This run uses the ASAP7 PDK with modified .lib files. The gates' delay, capacitance and power values were changed, so the results differ from those of the original ASAP7. The other PDK files (.lef, .gds, wire RC) are unchanged.

[src/rtl/fir_pkg.sv]
// Shared FIR constants and types for the coefficient path.
package fir_pkg;
  localparam int COEF_W   = 27;
  localparam int ADDR_W   = 5;
  localparam int NUM_TAPS = 15;

  typedef logic signed [COEF_W-1:0] coef_t;

  typedef struct packed {
    coef_t re;
    coef_t im;
  } coef_pair_t;

  typedef enum logic {IDLE, LOAD} loader_state_t;
endpackage

[src/rtl/coef_loader_if.sv]
// Coefficient stream input plus coefficient bank write bus.
interface coef_loader_if;
  import fir_pkg::*;

  logic              in_valid;
  logic              in_ready;
  coef_t             in_i;
  coef_t             in_q;
  logic              push_coef;
  logic [ADDR_W-1:0] coef_addr;
  coef_t             coef_i;
  coef_t             coef_q;

  // master is the loader: it consumes the stream and drives the bank
  modport master (input in_valid, in_i, in_q,
                  output in_ready, push_coef, coef_addr, coef_i, coef_q);
  modport slave  (output in_valid, in_i, in_q,
                  input in_ready, push_coef, coef_addr, coef_i, coef_q);
endinterface

[src/rtl/coef_loader.sv]
// Sequences a stream of complex coefficient pairs into bank addresses
// 1..NUM_TAPS with start/abort control, stall timeout and status pulses.
module coef_loader
  import fir_pkg::*;
#(
  parameter int TIMEOUT = 1023
) (
  input  logic          clk,
  input  logic          rst,
  input  logic          start_i,
  input  logic          abort_i,
  coef_loader_if.master bus,
  output logic          busy_o,
  output logic          done_o,
  output logic          error_o
);

  localparam int STALL_W = $clog2(TIMEOUT + 1);

  loader_state_t      state_q, state_d;
  logic [ADDR_W-1:0]  tap_q, tap_d;
  logic [STALL_W-1:0] stall_q, stall_d;
  logic [STALL_W-1:0] stall_inc;
  logic               push_q, push_d;
  logic [ADDR_W-1:0]  addr_q, addr_d;
  coef_pair_t         data_q, data_d;
  logic               done_q, done_d;
  logic               error_q, error_d;
  logic               in_ready;
  logic               accept;

  assign in_ready  = (state_q == LOAD) && !abort_i;
  assign accept    = in_ready && bus.in_valid;
  assign stall_inc = stall_q + 1'b1;

  always_comb begin
    state_d = state_q;
    tap_d   = tap_q;
    stall_d = stall_q;
    push_d  = 1'b0;
    addr_d  = addr_q;
    data_d  = data_q;
    done_d  = 1'b0;
    error_d = 1'b0;
    case (state_q)
      IDLE: begin
        if (start_i && !abort_i) begin
          state_d = LOAD;
          tap_d   = ADDR_W'(1);
          stall_d = '0;
        end
      end
      LOAD: begin
        if (abort_i) begin
          state_d = IDLE;
        end else if (accept) begin
          push_d  = 1'b1;
          addr_d  = tap_q;
          data_d  = '{re: bus.in_i, im: bus.in_q};
          stall_d = '0;
          if (tap_q == ADDR_W'(NUM_TAPS)) begin
            state_d = IDLE;
            done_d  = 1'b1;
          end else begin
            tap_d = tap_q + 1'b1;
          end
        end else if (stall_inc == STALL_W'(TIMEOUT)) begin
          state_d = IDLE;
          error_d = 1'b1;
          stall_d = '0;
        end else begin
          stall_d = stall_inc;
        end
      end
    endcase
  end

  always_ff @(posedge clk or posedge rst) begin
    if (rst) begin
      state_q <= IDLE;
      tap_q   <= '0;
      stall_q <= '0;
      push_q  <= 1'b0;
      addr_q  <= '0;
      data_q  <= '0;
      done_q  <= 1'b0;
      error_q <= 1'b0;
    end else begin
      state_q <= state_d;
      tap_q   <= tap_d;
      stall_q <= stall_d;
      push_q  <= push_d;
      addr_q  <= addr_d;
      data_q  <= data_d;
      done_q  <= done_d;
      error_q <= error_d;
    end
  end

  assign bus.in_ready  = in_ready;
  assign bus.push_coef = push_q;
  assign bus.coef_addr = addr_q;
  assign bus.coef_i    = data_q.re;
  assign bus.coef_q    = data_q.im;
  assign busy_o        = (state_q == LOAD);
  assign done_o        = done_q;
  assign error_o       = error_q;

endmodule

[src/flat_wrapper.sv]
// flat-port wrapper written by rule: the top's interface ports become plain ports
module coef_loader_flat import fir_pkg::*;
#(
  parameter int TIMEOUT = 1023
)
  (clk, rst, start_i, abort_i, busy_o, done_o, error_o, bus_in_valid, bus_in_i, bus_in_q, bus_in_ready, bus_push_coef, bus_coef_addr, bus_coef_i, bus_coef_q);
  coef_loader_if bus_i ();
  input  logic clk;
  input  logic rst;
  input  logic start_i;
  input  logic abort_i;
  output logic busy_o;
  output logic done_o;
  output logic error_o;
  input wire logic [$bits(bus_i.in_valid)-1:0] bus_in_valid;
  input wire logic [$bits(bus_i.in_i)-1:0] bus_in_i;
  input wire logic [$bits(bus_i.in_q)-1:0] bus_in_q;
  output wire logic [$bits(bus_i.in_ready)-1:0] bus_in_ready;
  output wire logic [$bits(bus_i.push_coef)-1:0] bus_push_coef;
  output wire logic [$bits(bus_i.coef_addr)-1:0] bus_coef_addr;
  output wire logic [$bits(bus_i.coef_i)-1:0] bus_coef_i;
  output wire logic [$bits(bus_i.coef_q)-1:0] bus_coef_q;
  assign bus_i.in_valid = bus_in_valid;
  assign bus_i.in_i = bus_in_i;
  assign bus_i.in_q = bus_in_q;
  assign bus_in_ready = bus_i.in_ready;
  assign bus_push_coef = bus_i.push_coef;
  assign bus_coef_addr = bus_i.coef_addr;
  assign bus_coef_i = bus_i.coef_i;
  assign bus_coef_q = bus_i.coef_q;
  coef_loader #(.TIMEOUT(TIMEOUT)) u_core (.clk(clk), .rst(rst), .start_i(start_i), .abort_i(abort_i), .bus(bus_i), .busy_o(busy_o), .done_o(done_o), .error_o(error_o));
endmodule
[config.mk]
export PLATFORM = asap7
export DESIGN_NAME = coef_loader_flat
export DESIGN_NICKNAME = d
export VERILOG_FILES = /design/src/rtl/fir_pkg.sv /design/src/rtl/coef_loader_if.sv /design/src/rtl/coef_loader.sv /design/src/flat_wrapper.sv
export SDC_FILE = /design/constraint.sdc
export NUM_CORES = 1
export LEC_CHECK = 0
export CAP_MARGIN = 20
export CORE_MARGIN = 1.2
export CORE_UTILIZATION = 35
export CORNER = TC
export DETAILED_ROUTE_END_ITERATION = 12
export DONT_BUFFER_PORTS = 1
export MAX_ROUTING_LAYER = M5
export PLACE_DENSITY_LB_ADDON = 0.08
export SYNTH_ARGS = -nofsm -noshare
export SYNTH_HDL_FRONTEND = slang
export SYNTH_SLANG_ARGS = --single-unit
export TC_NLDM_LIB_FILES = /design/modified/asap7sc7p5t_AO_RVT_TT_nldm_211120.lib /design/modified/asap7sc7p5t_INVBUF_RVT_TT_nldm_220122.lib /design/modified/asap7sc7p5t_OA_RVT_TT_nldm_211120.lib /design/modified/asap7sc7p5t_SIMPLE_RVT_TT_nldm_211120.lib /design/modified/asap7sc7p5t_SEQ_RVT_TT_nldm_220123.lib
export TNS_END_PERCENT = 1
[constraint.sdc]
# times in ps, capacitances in fF
create_clock -name clk -period 390 [get_ports clk]
set_input_delay 19.5 -clock clk [delete_from_list [all_inputs] [get_ports clk]]
set_output_delay 19.5 -clock clk [all_outputs]
set_load 2 [all_outputs]
[asap7_excerpts/config.mk]
# Excerpt of asap7/config.mk
# The design's config.mk overrides what is set with ?=.
export DONT_USE_CELLS          = *x1p*_ASAP7* *xp*_ASAP7*
export DONT_USE_CELLS          += SDF* ICG*
export MIN_ROUTING_LAYER       ?= M2
export MIN_CLK_ROUTING_LAYER   ?= M4
export MAX_ROUTING_LAYER       ?= M7
[asap7_excerpts/tech.lef]
# Excerpt of asap7/lef/asap7_tech_1x_201209.lef
LAYER M2
  TYPE ROUTING ;
  DIRECTION HORIZONTAL ;
  WIDTH 0.018 ;
  PITCH 0.045 0.036 ;
END M2
LAYER M3
  TYPE ROUTING ;
  DIRECTION VERTICAL ;
  PITCH 0.036 ;
  WIDTH 0.018 ;
END M3
LAYER M4
  TYPE ROUTING ;
  DIRECTION HORIZONTAL ;
  PITCH 0.048 ;
  WIDTH 0.024 ;
END M4
LAYER M5
  TYPE ROUTING ;
  DIRECTION VERTICAL ;
  PITCH 0.048 ;
  WIDTH 0.024 ;
END M5
LAYER M6
  TYPE ROUTING ;
  DIRECTION HORIZONTAL ;
  PITCH 0.064 ;
  WIDTH 0.032 ;
END M6
LAYER M7
  TYPE ROUTING ;
  DIRECTION VERTICAL ;
  PITCH 0.064 ;
  WIDTH 0.032 ;
  TYPE ROUTING ;
  DIRECTION VERTICAL ;
END M7
# Excerpt of asap7/lef/asap7sc7p5t_28_R_1x_220121a.lef
SITE asap7sc7p5t
  CLASS CORE ;
  SIZE 0.054 BY 0.270 ;
END asap7sc7p5t
[asap7_excerpts/setRC.tcl]
# Excerpt of asap7/setRC.tcl
# kohm/um and fF/um, for estimates until the routed wires are extracted.
set_layer_rc -layer M2 -resistance 4.62311E-02 -capacitance 1.84542E-01
set_layer_rc -layer M3 -resistance 3.63251E-02 -capacitance 1.53955E-01
set_layer_rc -layer M4 -resistance 2.03083E-02 -capacitance 1.89434E-01
set_layer_rc -layer M5 -resistance 1.93005E-02 -capacitance 1.71593E-01
set_layer_rc -layer M6 -resistance 1.18619E-02 -capacitance 1.76146E-01
set_layer_rc -layer M7 -resistance 1.25311E-02 -capacitance 1.47030E-01
set_wire_rc -signal -resistance 3.23151E-02 -capacitance 1.73323E-01
set_wire_rc -clock -resistance 5.13971E-02 -capacitance 1.44549E-01
[asap7_excerpts/modified/cells.lib]
/* Modified .lib (not the original ASAP7 values) */
/* An excerpt, not the whole library; the values are the modified ones that the flow read. It holds,
   for a selection of cell families, the type with the most total area after synthesis. Some cells
   of the worst setup path after synthesis are included. Delay tables are given for some arcs of
   that path, cut to the rows and columns near its slews and loads. The other tables are samples,
   cut to their first index points. Units and nominal conditions, the same in each file, are given
   once. Everything else is left out. */
/* /design/modified/asap7sc7p5t_AO_RVT_TT_nldm_211120.lib (modified) */
library (asap7sc7p5t_AO_RVT_TT_nldm_211120) {
  delay_model : table_lookup;
  capacitive_load_unit (1,ff);
  leakage_power_unit : "1pW";
  time_unit : "1ps";
  voltage_unit : "1V";
  input_threshold_pct_fall : 50;
  input_threshold_pct_rise : 50;
  nom_voltage : 0.7;
  output_threshold_pct_fall : 50;
  output_threshold_pct_rise : 50;
  slew_lower_threshold_pct_fall : 10;
  slew_lower_threshold_pct_rise : 10;
  slew_upper_threshold_pct_fall : 90;
  slew_upper_threshold_pct_rise : 90;
  lu_table_template (delay_template_7x7_x1) {
    variable_1 : input_net_transition;
    variable_2 : total_output_net_capacitance;
  }
  power_lut_template (power_template_7x7_x1) {
    variable_1 : input_transition_time;
    variable_2 : total_output_net_capacitance;
  }
  cell (AO21x1_ASAP7_75t_R) {
    area : 0.08748;
    leakage_power () {
      value : 129.826;
    }
    pin (Y) {
      direction : output;
      function : "(A1 * A2) + (B)";
      timing () {
        related_pin : "A1";
        timing_sense : positive_unate;
        timing_type : combinational;
        cell_rise (delay_template_7x7_x1) {
          index_1 ("5, 10, 20");
          index_2 ("0.72, 1.44");
          values ( \
            "15.8188, 18.9236", \
            "16.8699, 19.9732", \
            "18.8007, 21.9073" \
          );
        }
      }
      internal_power () {
        related_pin : "B";
        when : "(!A1 * !A2)";
        rise_power (power_template_7x7_x1) {
          index_1 ("5, 10, 20");
          index_2 ("0.72, 1.44");
          values ( \
            "0.0889434, 0.0925109", \
            "0.0852826, 0.0886486", \
            "0.0816957, 0.0845325" \
          );
        }
      }
    }
    pin (A1) {
      direction : input;
      capacitance : 0.578266;
    }
    pin (A2) {
      direction : input;
      capacitance : 0.592821;
    }
    pin (B) {
      direction : input;
      capacitance : 0.593566;
    }
  }
}
/* /design/modified/asap7sc7p5t_INVBUF_RVT_TT_nldm_220122.lib (modified) */
library (asap7sc7p5t_INVBUF_RVT_TT_nldm_211120) {
  lu_table_template (delay_template_7x7_x1) {
    variable_1 : input_net_transition;
    variable_2 : total_output_net_capacitance;
  }
  cell (BUFx2_ASAP7_75t_R) {
    area : 0.0729;
    leakage_power () {
      value : 238.745;
    }
    pin (Y) {
      direction : output;
      function : "A";
      timing () {
        related_pin : "A";
        timing_sense : positive_unate;
        timing_type : combinational;
        cell_rise (delay_template_7x7_x1) {
          index_1 ("5, 10, 20");
          index_2 ("1.44, 2.88");
          values ( \
            "11.3118, 13.5265", \
            "12.4992, 14.6674", \
            "14.6571, 16.8399" \
          );
        }
      }
    }
    pin (A) {
      direction : input;
      capacitance : 0.59305;
    }
  }
  cell (INVx1_ASAP7_75t_R) {
    area : 0.04374;
    leakage_power () {
      value : 92.5974;
    }
    pin (Y) {
      direction : output;
      function : "!A";
      timing () {
        related_pin : "A";
        timing_sense : negative_unate;
        timing_type : combinational;
        cell_rise (delay_template_7x7_x1) {
          index_1 ("5, 10, 20");
          index_2 ("0.72, 1.44");
          values ( \
            "4.835, 6.88887", \
            "6.08955, 8.13113", \
            "8.11524, 10.688" \
          );
        }
      }
    }
    pin (A) {
      direction : input;
      capacitance : 0.533138;
    }
  }
}
/* /design/modified/asap7sc7p5t_OA_RVT_TT_nldm_211120.lib (modified) */
library (asap7sc7p5t_OA_RVT_TT_nldm_211120) {
  lu_table_template (delay_template_7x7_x1) {
    variable_1 : input_net_transition;
    variable_2 : total_output_net_capacitance;
  }
  power_lut_template (power_template_7x7_x1) {
    variable_1 : input_transition_time;
    variable_2 : total_output_net_capacitance;
  }
  cell (OA21x2_ASAP7_75t_R) {
    area : 0.10206;
    leakage_power () {
      value : 181.378;
    }
    pin (Y) {
      direction : output;
      function : "(A1 * B) + (A2 * B)";
      timing () {
        related_pin : "A1";
        timing_sense : positive_unate;
        timing_type : combinational;
        cell_rise (delay_template_7x7_x1) {
          index_1 ("5, 10");
          index_2 ("1.44, 2.88, 5.76");
          values ( \
            "13.883, 16.3104, 20.5234", \
            "14.8841, 17.3098, 21.5176" \
          );
        }
      }
      internal_power () {
        related_pin : "B";
        when : "(!A1 * A2)";
        rise_power (power_template_7x7_x1) {
          index_1 ("5, 10");
          index_2 ("1.44, 2.88, 5.76");
          values ( \
            "0.171632, 0.179926, 0.188341", \
            "0.167973, 0.176017, 0.184647" \
          );
        }
      }
    }
    pin (A1) {
      direction : input;
      capacitance : 0.626793;
    }
    pin (A2) {
      direction : input;
      capacitance : 0.660927;
    }
    pin (B) {
      direction : input;
      capacitance : 0.647099;
    }
  }
}
/* /design/modified/asap7sc7p5t_SIMPLE_RVT_TT_nldm_211120.lib (modified) */
library (asap7sc7p5t_SIMPLE_RVT_TT_nldm_211120) {
  lu_table_template (delay_template_7x7_x1) {
    variable_1 : input_net_transition;
    variable_2 : total_output_net_capacitance;
  }
  cell (AND2x2_ASAP7_75t_R) {
    area : 0.08748;
    leakage_power () {
      value : 311.555;
    }
    pin (Y) {
      direction : output;
      function : "(A * B)";
      timing () {
        related_pin : "A";
        timing_sense : positive_unate;
        timing_type : combinational;
        cell_rise (delay_template_7x7_x1) {
          index_1 ("5, 10");
          index_2 ("1.44, 2.88");
          values ( \
            "13.1465, 15.5707", \
            "13.9659, 16.3828" \
          );
        }
      }
    }
    pin (A) {
      direction : input;
      capacitance : 0.463993;
    }
    pin (B) {
      direction : input;
      capacitance : 0.505269;
    }
  }
  cell (NAND2x1_ASAP7_75t_R) {
    area : 0.08748;
    leakage_power () {
      value : 165.136;
    }
    pin (Y) {
      direction : output;
      function : "(!A) + (!B)";
      timing () {
        related_pin : "A";
        timing_sense : negative_unate;
        timing_type : combinational;
        cell_rise (delay_template_7x7_x1) {
          index_1 ("5, 10");
          index_2 ("0.72, 1.44");
          values ( \
            "9.96202, 12.8076", \
            "11.6088, 14.5478" \
          );
        }
      }
    }
    pin (A) {
      direction : input;
      capacitance : 0.92087;
    }
    pin (B) {
      direction : input;
      capacitance : 0.921008;
    }
  }
  cell (NOR2x1_ASAP7_75t_R) {
    area : 0.08748;
    leakage_power () {
      value : 98.4754;
    }
    pin (Y) {
      direction : output;
      function : "(!A * !B)";
      timing () {
        related_pin : "A";
        timing_sense : negative_unate;
        timing_type : combinational;
        cell_rise (delay_template_7x7_x1) {
          index_1 ("5, 10");
          index_2 ("0.72, 1.44, 2.88");
          values ( \
            "6.36236, 8.28569, 12.0747", \
            "7.39311, 9.33163, 13.1403" \
          );
        }
      }
    }
    pin (A) {
      direction : input;
      capacitance : 1.08147;
    }
    pin (B) {
      direction : input;
      capacitance : 1.09855;
    }
  }
  cell (OR3x1_ASAP7_75t_R) {
    area : 0.08748;
    leakage_power () {
      value : 201.524;
    }
    pin (Y) {
      direction : output;
      function : "(A) + (B) + (C)";
    }
    pin (A) {
      direction : input;
      capacitance : 0.780792;
    }
    pin (B) {
      direction : input;
      capacitance : 0.730042;
    }
    pin (C) {
      direction : input;
      capacitance : 0.730419;
    }
  }
  cell (OR3x2_ASAP7_75t_R) {
    area : 0.10206;
    pin (Y) {
      direction : output;
      function : "(A) + (B) + (C)";
      timing () {
        related_pin : "A";
        timing_sense : positive_unate;
        timing_type : combinational;
        cell_fall (delay_template_7x7_x1) {
          index_1 ("40, 80");
          index_2 ("2.88, 5.76");
          values ( \
            "37.2805, 42.5717", \
            "45.389, 50.8275" \
          );
        }
      }
    }
    pin (A) {
      direction : input;
      capacitance : 0.780727;
    }
    pin (B) {
      direction : input;
      capacitance : 0.727468;
    }
    pin (C) {
      direction : input;
      capacitance : 0.76622;
    }
  }
  cell (OR4x2_ASAP7_75t_R) {
    area : 0.11664;
    pin (Y) {
      direction : output;
      function : "(A) + (B) + (C) + (D)";
      timing () {
        related_pin : "D";
        timing_sense : positive_unate;
        timing_type : combinational;
        cell_fall (delay_template_7x7_x1) {
          index_1 ("10, 20, 40");
          index_2 ("1.44, 2.88, 5.76");
          values ( \
            "37.1876, 40.9612, 46.889", \
            "38.677, 42.4386, 48.3777", \
            "41.367, 45.1384, 51.0577" \
          );
        }
      }
    }
    pin (A) {
      direction : input;
      capacitance : 0.784413;
    }
    pin (B) {
      direction : input;
      capacitance : 0.728082;
    }
    pin (C) {
      direction : input;
      capacitance : 0.723788;
    }
    pin (D) {
      direction : input;
      capacitance : 0.746774;
    }
  }
  cell (OR5x1_ASAP7_75t_R) {
    area : 0.11664;
    pin (Y) {
      direction : output;
      function : "(A) + (B) + (C) + (D) + (E)";
      timing () {
        related_pin : "D";
        timing_sense : positive_unate;
        timing_type : combinational;
        cell_fall (delay_template_7x7_x1) {
          index_1 ("10, 20, 40");
          index_2 ("1.44, 2.88");
          values ( \
            "40.2957, 46.0988", \
            "41.8981, 47.7212", \
            "44.7481, 50.5541" \
          );
        }
      }
    }
    pin (A) {
      direction : input;
      capacitance : 0.681993;
    }
    pin (B) {
      direction : input;
      capacitance : 0.61996;
    }
    pin (C) {
      direction : input;
      capacitance : 0.617768;
    }
    pin (D) {
      direction : input;
      capacitance : 0.6186;
    }
    pin (E) {
      direction : input;
      capacitance : 0.667846;
    }
  }
  cell (TIEHIx1_ASAP7_75t_R) {
    area : 0.04374;
    leakage_power () {
      value : 1.22757;
    }
    pin (H) {
      direction : output;
      function : "1";
    }
  }
  cell (XNOR2x2_ASAP7_75t_R) {
    area : 0.16038;
    leakage_power () {
      value : 302.767;
    }
    pin (Y) {
      direction : output;
      function : "(A * B) + (!A * !B)";
      timing () {
        related_pin : "A";
        timing_sense : positive_unate;
        timing_type : combinational;
        when : "B";
        cell_rise (delay_template_7x7_x1) {
          index_1 ("5, 10, 20");
          index_2 ("1.44, 2.88");
          values ( \
            "23.0144, 26.8985", \
            "24.2279, 28.1114", \
            "26.5906, 30.4612" \
          );
        }
      }
    }
    pin (A) {
      direction : input;
      capacitance : 1.27418;
    }
    pin (B) {
      direction : input;
      capacitance : 1.23186;
    }
  }
}
/* /design/modified/asap7sc7p5t_SEQ_RVT_TT_nldm_220123.lib (modified) */
library (asap7sc7p5t_SEQ_RVT_TT_nldm_220123) {
  lu_table_template (delay_template_7x7) {
    variable_1 : input_net_transition;
    variable_2 : total_output_net_capacitance;
  }
  power_lut_template (passive_power_template_7x1) {
    variable_1 : input_transition_time;
  }
  cell (DFFASRHQNx1_ASAP7_75t_R) {
    area : 0.37908;
    leakage_power () {
      value : 504.971;
    }
    pin (QN) {
      direction : output;
      function : "IQN";
      timing () {
        related_pin : "CLK";
        timing_sense : non_unate;
        timing_type : rising_edge;
        cell_fall (delay_template_7x7) {
          index_1 ("5, 10");
          index_2 ("2.88, 5.76");
          values ( \
            "67.2161, 80.6453", \
            "68.9454, 82.3745" \
          );
        }
      }
    }
    pin (CLK) {
      direction : input;
      capacitance : 0.555479;
      internal_power () {
        when : "(!D * !RESETN * !SETN * !QN)";
        rise_power (passive_power_template_7x1) {
          index_1 ("5, 10, 20");
          values ( \
            "0.229632, 0.227133, 0.222936" \
          );
        }
      }
    }
    pin (D) {
      direction : input;
      capacitance : 0.674015;
    }
    pin (RESETN) {
      direction : input;
      capacitance : 0.887748;
    }
    pin (SETN) {
      direction : input;
      capacitance : 1.29534;
    }
    ff (IQN,IQNN) {
      clear : "!SETN";
      clocked_on : "CLK";
      next_state : "!D";
      preset : "!RESETN";
    }
  }
}
Results with the modified .lib:
Use of the excerpt's cells after synthesis

Instances and area:

| library cell                  | count | area of all instances (µm²) |
|---|---|---|
| DFFASRHQNx1                   | 78    | 29.568 |
| OA21x2                        | 65    | 6.634 |
| AO21x1                        | 67    | 5.861 |
| INVx1                         | 82    | 3.587 |
| BUFx2                         | 19    | 1.385 |
| OR3x1                         | 9     | 0.787 |
| AND2x2                        | 5     | 0.437 |
| NAND2x1                       | 5     | 0.437 |
| NOR2x1                        | 4     | 0.350 |
| OR4x2                         | 2     | 0.233 |
| XNOR2x2                       | 1     | 0.160 |
| OR5x1                         | 1     | 0.117 |
| OR3x2                         | 1     | 0.102 |
| TIEHIx1                       | 1     | 0.044 |
| types not in the excerpt (17) | 31    | 3.558 |
| total                         | 371   | 53.261 |

Slew, load and delay along the worst setup path after synthesis

OpenSTA, ideal clock, no wires.

Path type: register to register
Launch clock arrival: 0.0 ps

Arc by arc:

| library cell | timing arc | edges        | slew at the input (ps) | fanout | load (fF) | cell delay (ps) | arrival at the output (ps) |
|---|---|---|---|---|---|---|---|
| DFFASRHQNx1  | CLK -> QN  | rise -> fall | 0.0                    | 4      | 3.75      | 69.6            | 69.6 |
| OR3x2        | A -> Y     | fall -> fall | 43.7                   | 6      | 5.26      | 42.4            | 112.0 |
| OR5x1        | D -> Y     | fall -> fall | 22.3                   | 3      | 2.14      | 45.0            | 157.0 |
| OR4x2        | D -> Y     | fall -> fall | 21.3                   | 6      | 3.91      | 44.7            | 201.8 |
| OR4x2        | D -> Y     | fall -> fall | 21.0                   | 1      | 0.53      | 36.4            | 238.2 |
| INVx1        | A -> Y     | fall -> rise | 11.0                   | 1      | 0.67      | 6.2             | 244.4 |

Data arrival time: 244.4 ps
Data required time: 371.5 ps
Setup slack: 127.2 ps

Results with the modified .lib:
==> metrics.txt <==
RSZ-0062 raised after global routing=no; clock latency on the worst-skew pair=43 ps; NumNets Final=670; Worst Hold Class=in2async; Yosys warnings=1; Sequential Area=29.6 sq um; critical path required time=416 ps; final count of pins violating max slew=0; setup bufs post-CTS=0; core area=149 sq um; Worst VDD drop=2130 uV; Ports=123; area of the multi-input gates=18.7 sq um; CTS sink count=78; DRC Markers=0; routability cong.=0.562; clock power share=0.198; Logic pwr share=0.433; Total Neg Setup Slack=0 ps; status=finished, violations left; hold buffer count at CTS=109; DP Wirelength=792 microns; Crit Path Class=reg2reg; first-pass GRT wire length=1870 microns; via count=4199; clock transition at the registers of the reported paths=17 ps; LEAKAGE=0.0750 uW; routed length per instance=1.79 microns; Vias/cell=5.95; CP endpoint kind=register; Fin. Hold Viols=1; Netlist cell types=31; Max-slew headroom=0.443; Seq/Total Area, Yosys=0.555; worst hold slack=-1.28 ps; diodes inserted=0; Max Cap Violations=0; number of H-tree levels=3; Worst Setup Start Kind=register; clk_skew=3.32 ps; Internal=475 uW; post-route cell area=71.8 sq um; number of synthesized register bits=78; Starting Density=0.358; port buffer count=0; post-layout min period=296 ps; number of buffers created by CTS=9; placed standard-cell area=58.1 sq um; Filler cells=806; failing checks=hold timing; fraction of layout cells with a size suffix above 1=0.445; DR iter-0 viols=105; row count=45; DRT Pass-1 Iters=4; PostCTS Resize Cnt=0; Power, Total=746 uW; Die Height=14.7 microns; final setup fails=0; Post-Syn Area per Cell=0.144 sq um; CTS tree=done; CP Data Arrival Time=322 ps; power density cells=10400 nW/um^2; Net Sw Power=272 uW; Synth Instances=371; Final Util=0.482; sequential power share=0.369; die area=217 sq um; sw frac=0.364; Syn Std Cell Area=53.3 sq um; Antenna Nets Post-Route=0; die width=14.7 microns; fin crit share=0.758; grt ovf=0; Longest Clk Path Bufs=2; GRT Resource Usage Total=0.0882; largest net degree at the start of global routing=62; area added between synthesis and finish=34.9%; CP max FO=6; number of global-route vias before repair=3806; clock root buffer=BUFx4; Fmax achieved=3380 MHz; Worst-Margin Slew=178 ps; total wire length=1260 microns
-- stage by stage --
| stage | std cells | worst slack [ps] |
|---|---|---|
| floorplan | 448 | 127 |
| finish | 706 | 94.2 |
| global route | 706 | 86.7 |
| global placement | 522 | 121 |
| detailed placement | 522 | 120 |
| CTS | 647 | 94.7 |
-- flip-flops by register name, indices dropped and copies added (netlist names) --
| register | count |
|---|---|
| u_core.error_o | 1 |
| u_core.bus.push_coef | 1 |
| u_core.tap_q | 5 |
| u_core.busy_o | 1 |
| u_core.done_o | 1 |
| u_core.bus.coef_addr | 5 |
| u_core.stall_q | 10 |
| u_core.bus.coef_i | 27 |
| u_core.bus.coef_q | 27 |
-- path summary, 6_finish.rpt --
kind	startpoint	endpoint	slack (ps)	cells past startpoint
min in group clk	bus_in_valid	u_core.error_o	2	4
hold / removal	rst	u_core.bus.coef_q[13]	-1	2
setup / recovery	u_core.stall_q[2]	u_core.error_o	94	7
setup reg to reg	u_core.stall_q[2]	u_core.error_o	94	7
max in group asynchronous	rst	u_core.bus.coef_q[19]	280	3
hold reg to reg	u_core.tap_q[4]	u_core.tap_q[4]	57	2
-- power groups by stage --
stage | registers [uW] | logic (uW) | clock network [uW]
final | 275 | 323 | 148
after global routing | 278 | 340 | 159
after CTS | 275 | 312 | 151
after detailed placement | 280 | 243 | 0
after global placement | 280 | 242 | 0
after floorplan | 278 | 224 | 0
-- worst max-delay path, cell delays in order, from the launching register on --
cell and delay (ps):
DFFASRHQNx1 77, OR3x2 44, OR5x1 46, OR4x2 46, OR4x2 37, BUFx2 12
INVx1 4, BUFx2 10
-- Yosys cell counts --
cell type / instances / share of area
AO21x1: 67 / 0.11
OR4x1: 1 / 0.0019
OAI21x1: 2 / 0.0044
XNOR2x2: 1 / 0.0030
AO32x1: 4 / 0.0088
OR2x4: 1 / 0.0022
AND4x1: 3 / 0.0057
OR5x1: 1 / 0.0022
AND2x4: 1 / 0.0027
NAND2x2: 1 / 0.0027
XOR2x2: 1 / 0.0030
AND5x1: 1 / 0.0022
OR3x2: 1 / 0.0019
OR2x2: 4 / 0.0066
OR3x1: 9 / 0.015
NOR3x1: 1 / 0.0030
OA211x2: 3 / 0.0066
AND2x2: 5 / 0.0082
OR4x2: 2 / 0.0044
AO21x2: 1 / 0.0019
BUFx2: 19 / 0.026
AO221x1: 1 / 0.0027
AO22x2: 1 / 0.0027
AND3x1: 4 / 0.0066
OA21x2: 65 / 0.12
NAND2x1: 5 / 0.0082
INVx1: 82 / 0.067
TIEHIx1: 1 / 0.00082
DFFASRHQNx1: 78 / 0.56
AO221x2: 1 / 0.0030
NOR2x1: 4 / 0.0066
-- cells in the final DEF, fill, tap and decap left out, types with 2 or more instances in the layout --
cell and instances:
AO32x1 4, OA21x2 65, DFFASRHQNx1 78, AND2x2 5
NAND2x1 5, INVx1 83, AND3x1 4, BUFx2 168
OR3x1 9, INVx3 2, AND4x1 3, INVx4 2
OR2x2 4, BUFx4 9, NOR2x1 4, TIEHIx1 78
BUFx3 3, AO21x1 67, OR4x2 2, OAI21x1 2
OA211x2 3
-- layout make-up --
class / count / share of cell area
clock buffers: 10 / 0.0144
clock inverters: 6 / 0.00568
inverters: 82 / 0.0501
tie cells: 78 / 0.0475
flip-flops and latches: 78 / 0.412
repair buffers: 171 / 0.174
multi-input cells: 191 / 0.260
well taps: 90 / 0.0365
-- logic make-up after synthesis --
family / count (synthesis) / share of synthesized area
XOR/XNOR: 2 / 0.00602
AO/OA/AOI/OAI: 145 / 0.265
AND/OR/NAND/NOR: 44 / 0.0799
flip-flops: 78 / 0.555
buffers and inverters: 101 / 0.0933
other: 1 / 0.000821
-- layer usage --
layer / GRT usage / vias to the layer above / routed length [microns]
M6: - / 0 / 0
M7: - / - / 0
M3: 0.131 / 225 / 578
M1: - / 1610 / -
M5: 0.0276 / 0 / 72
M2: 0.142 / 2280 / 475
M4: 0.0317 / 84 / 137
Power figures use the tool's default switching activity.
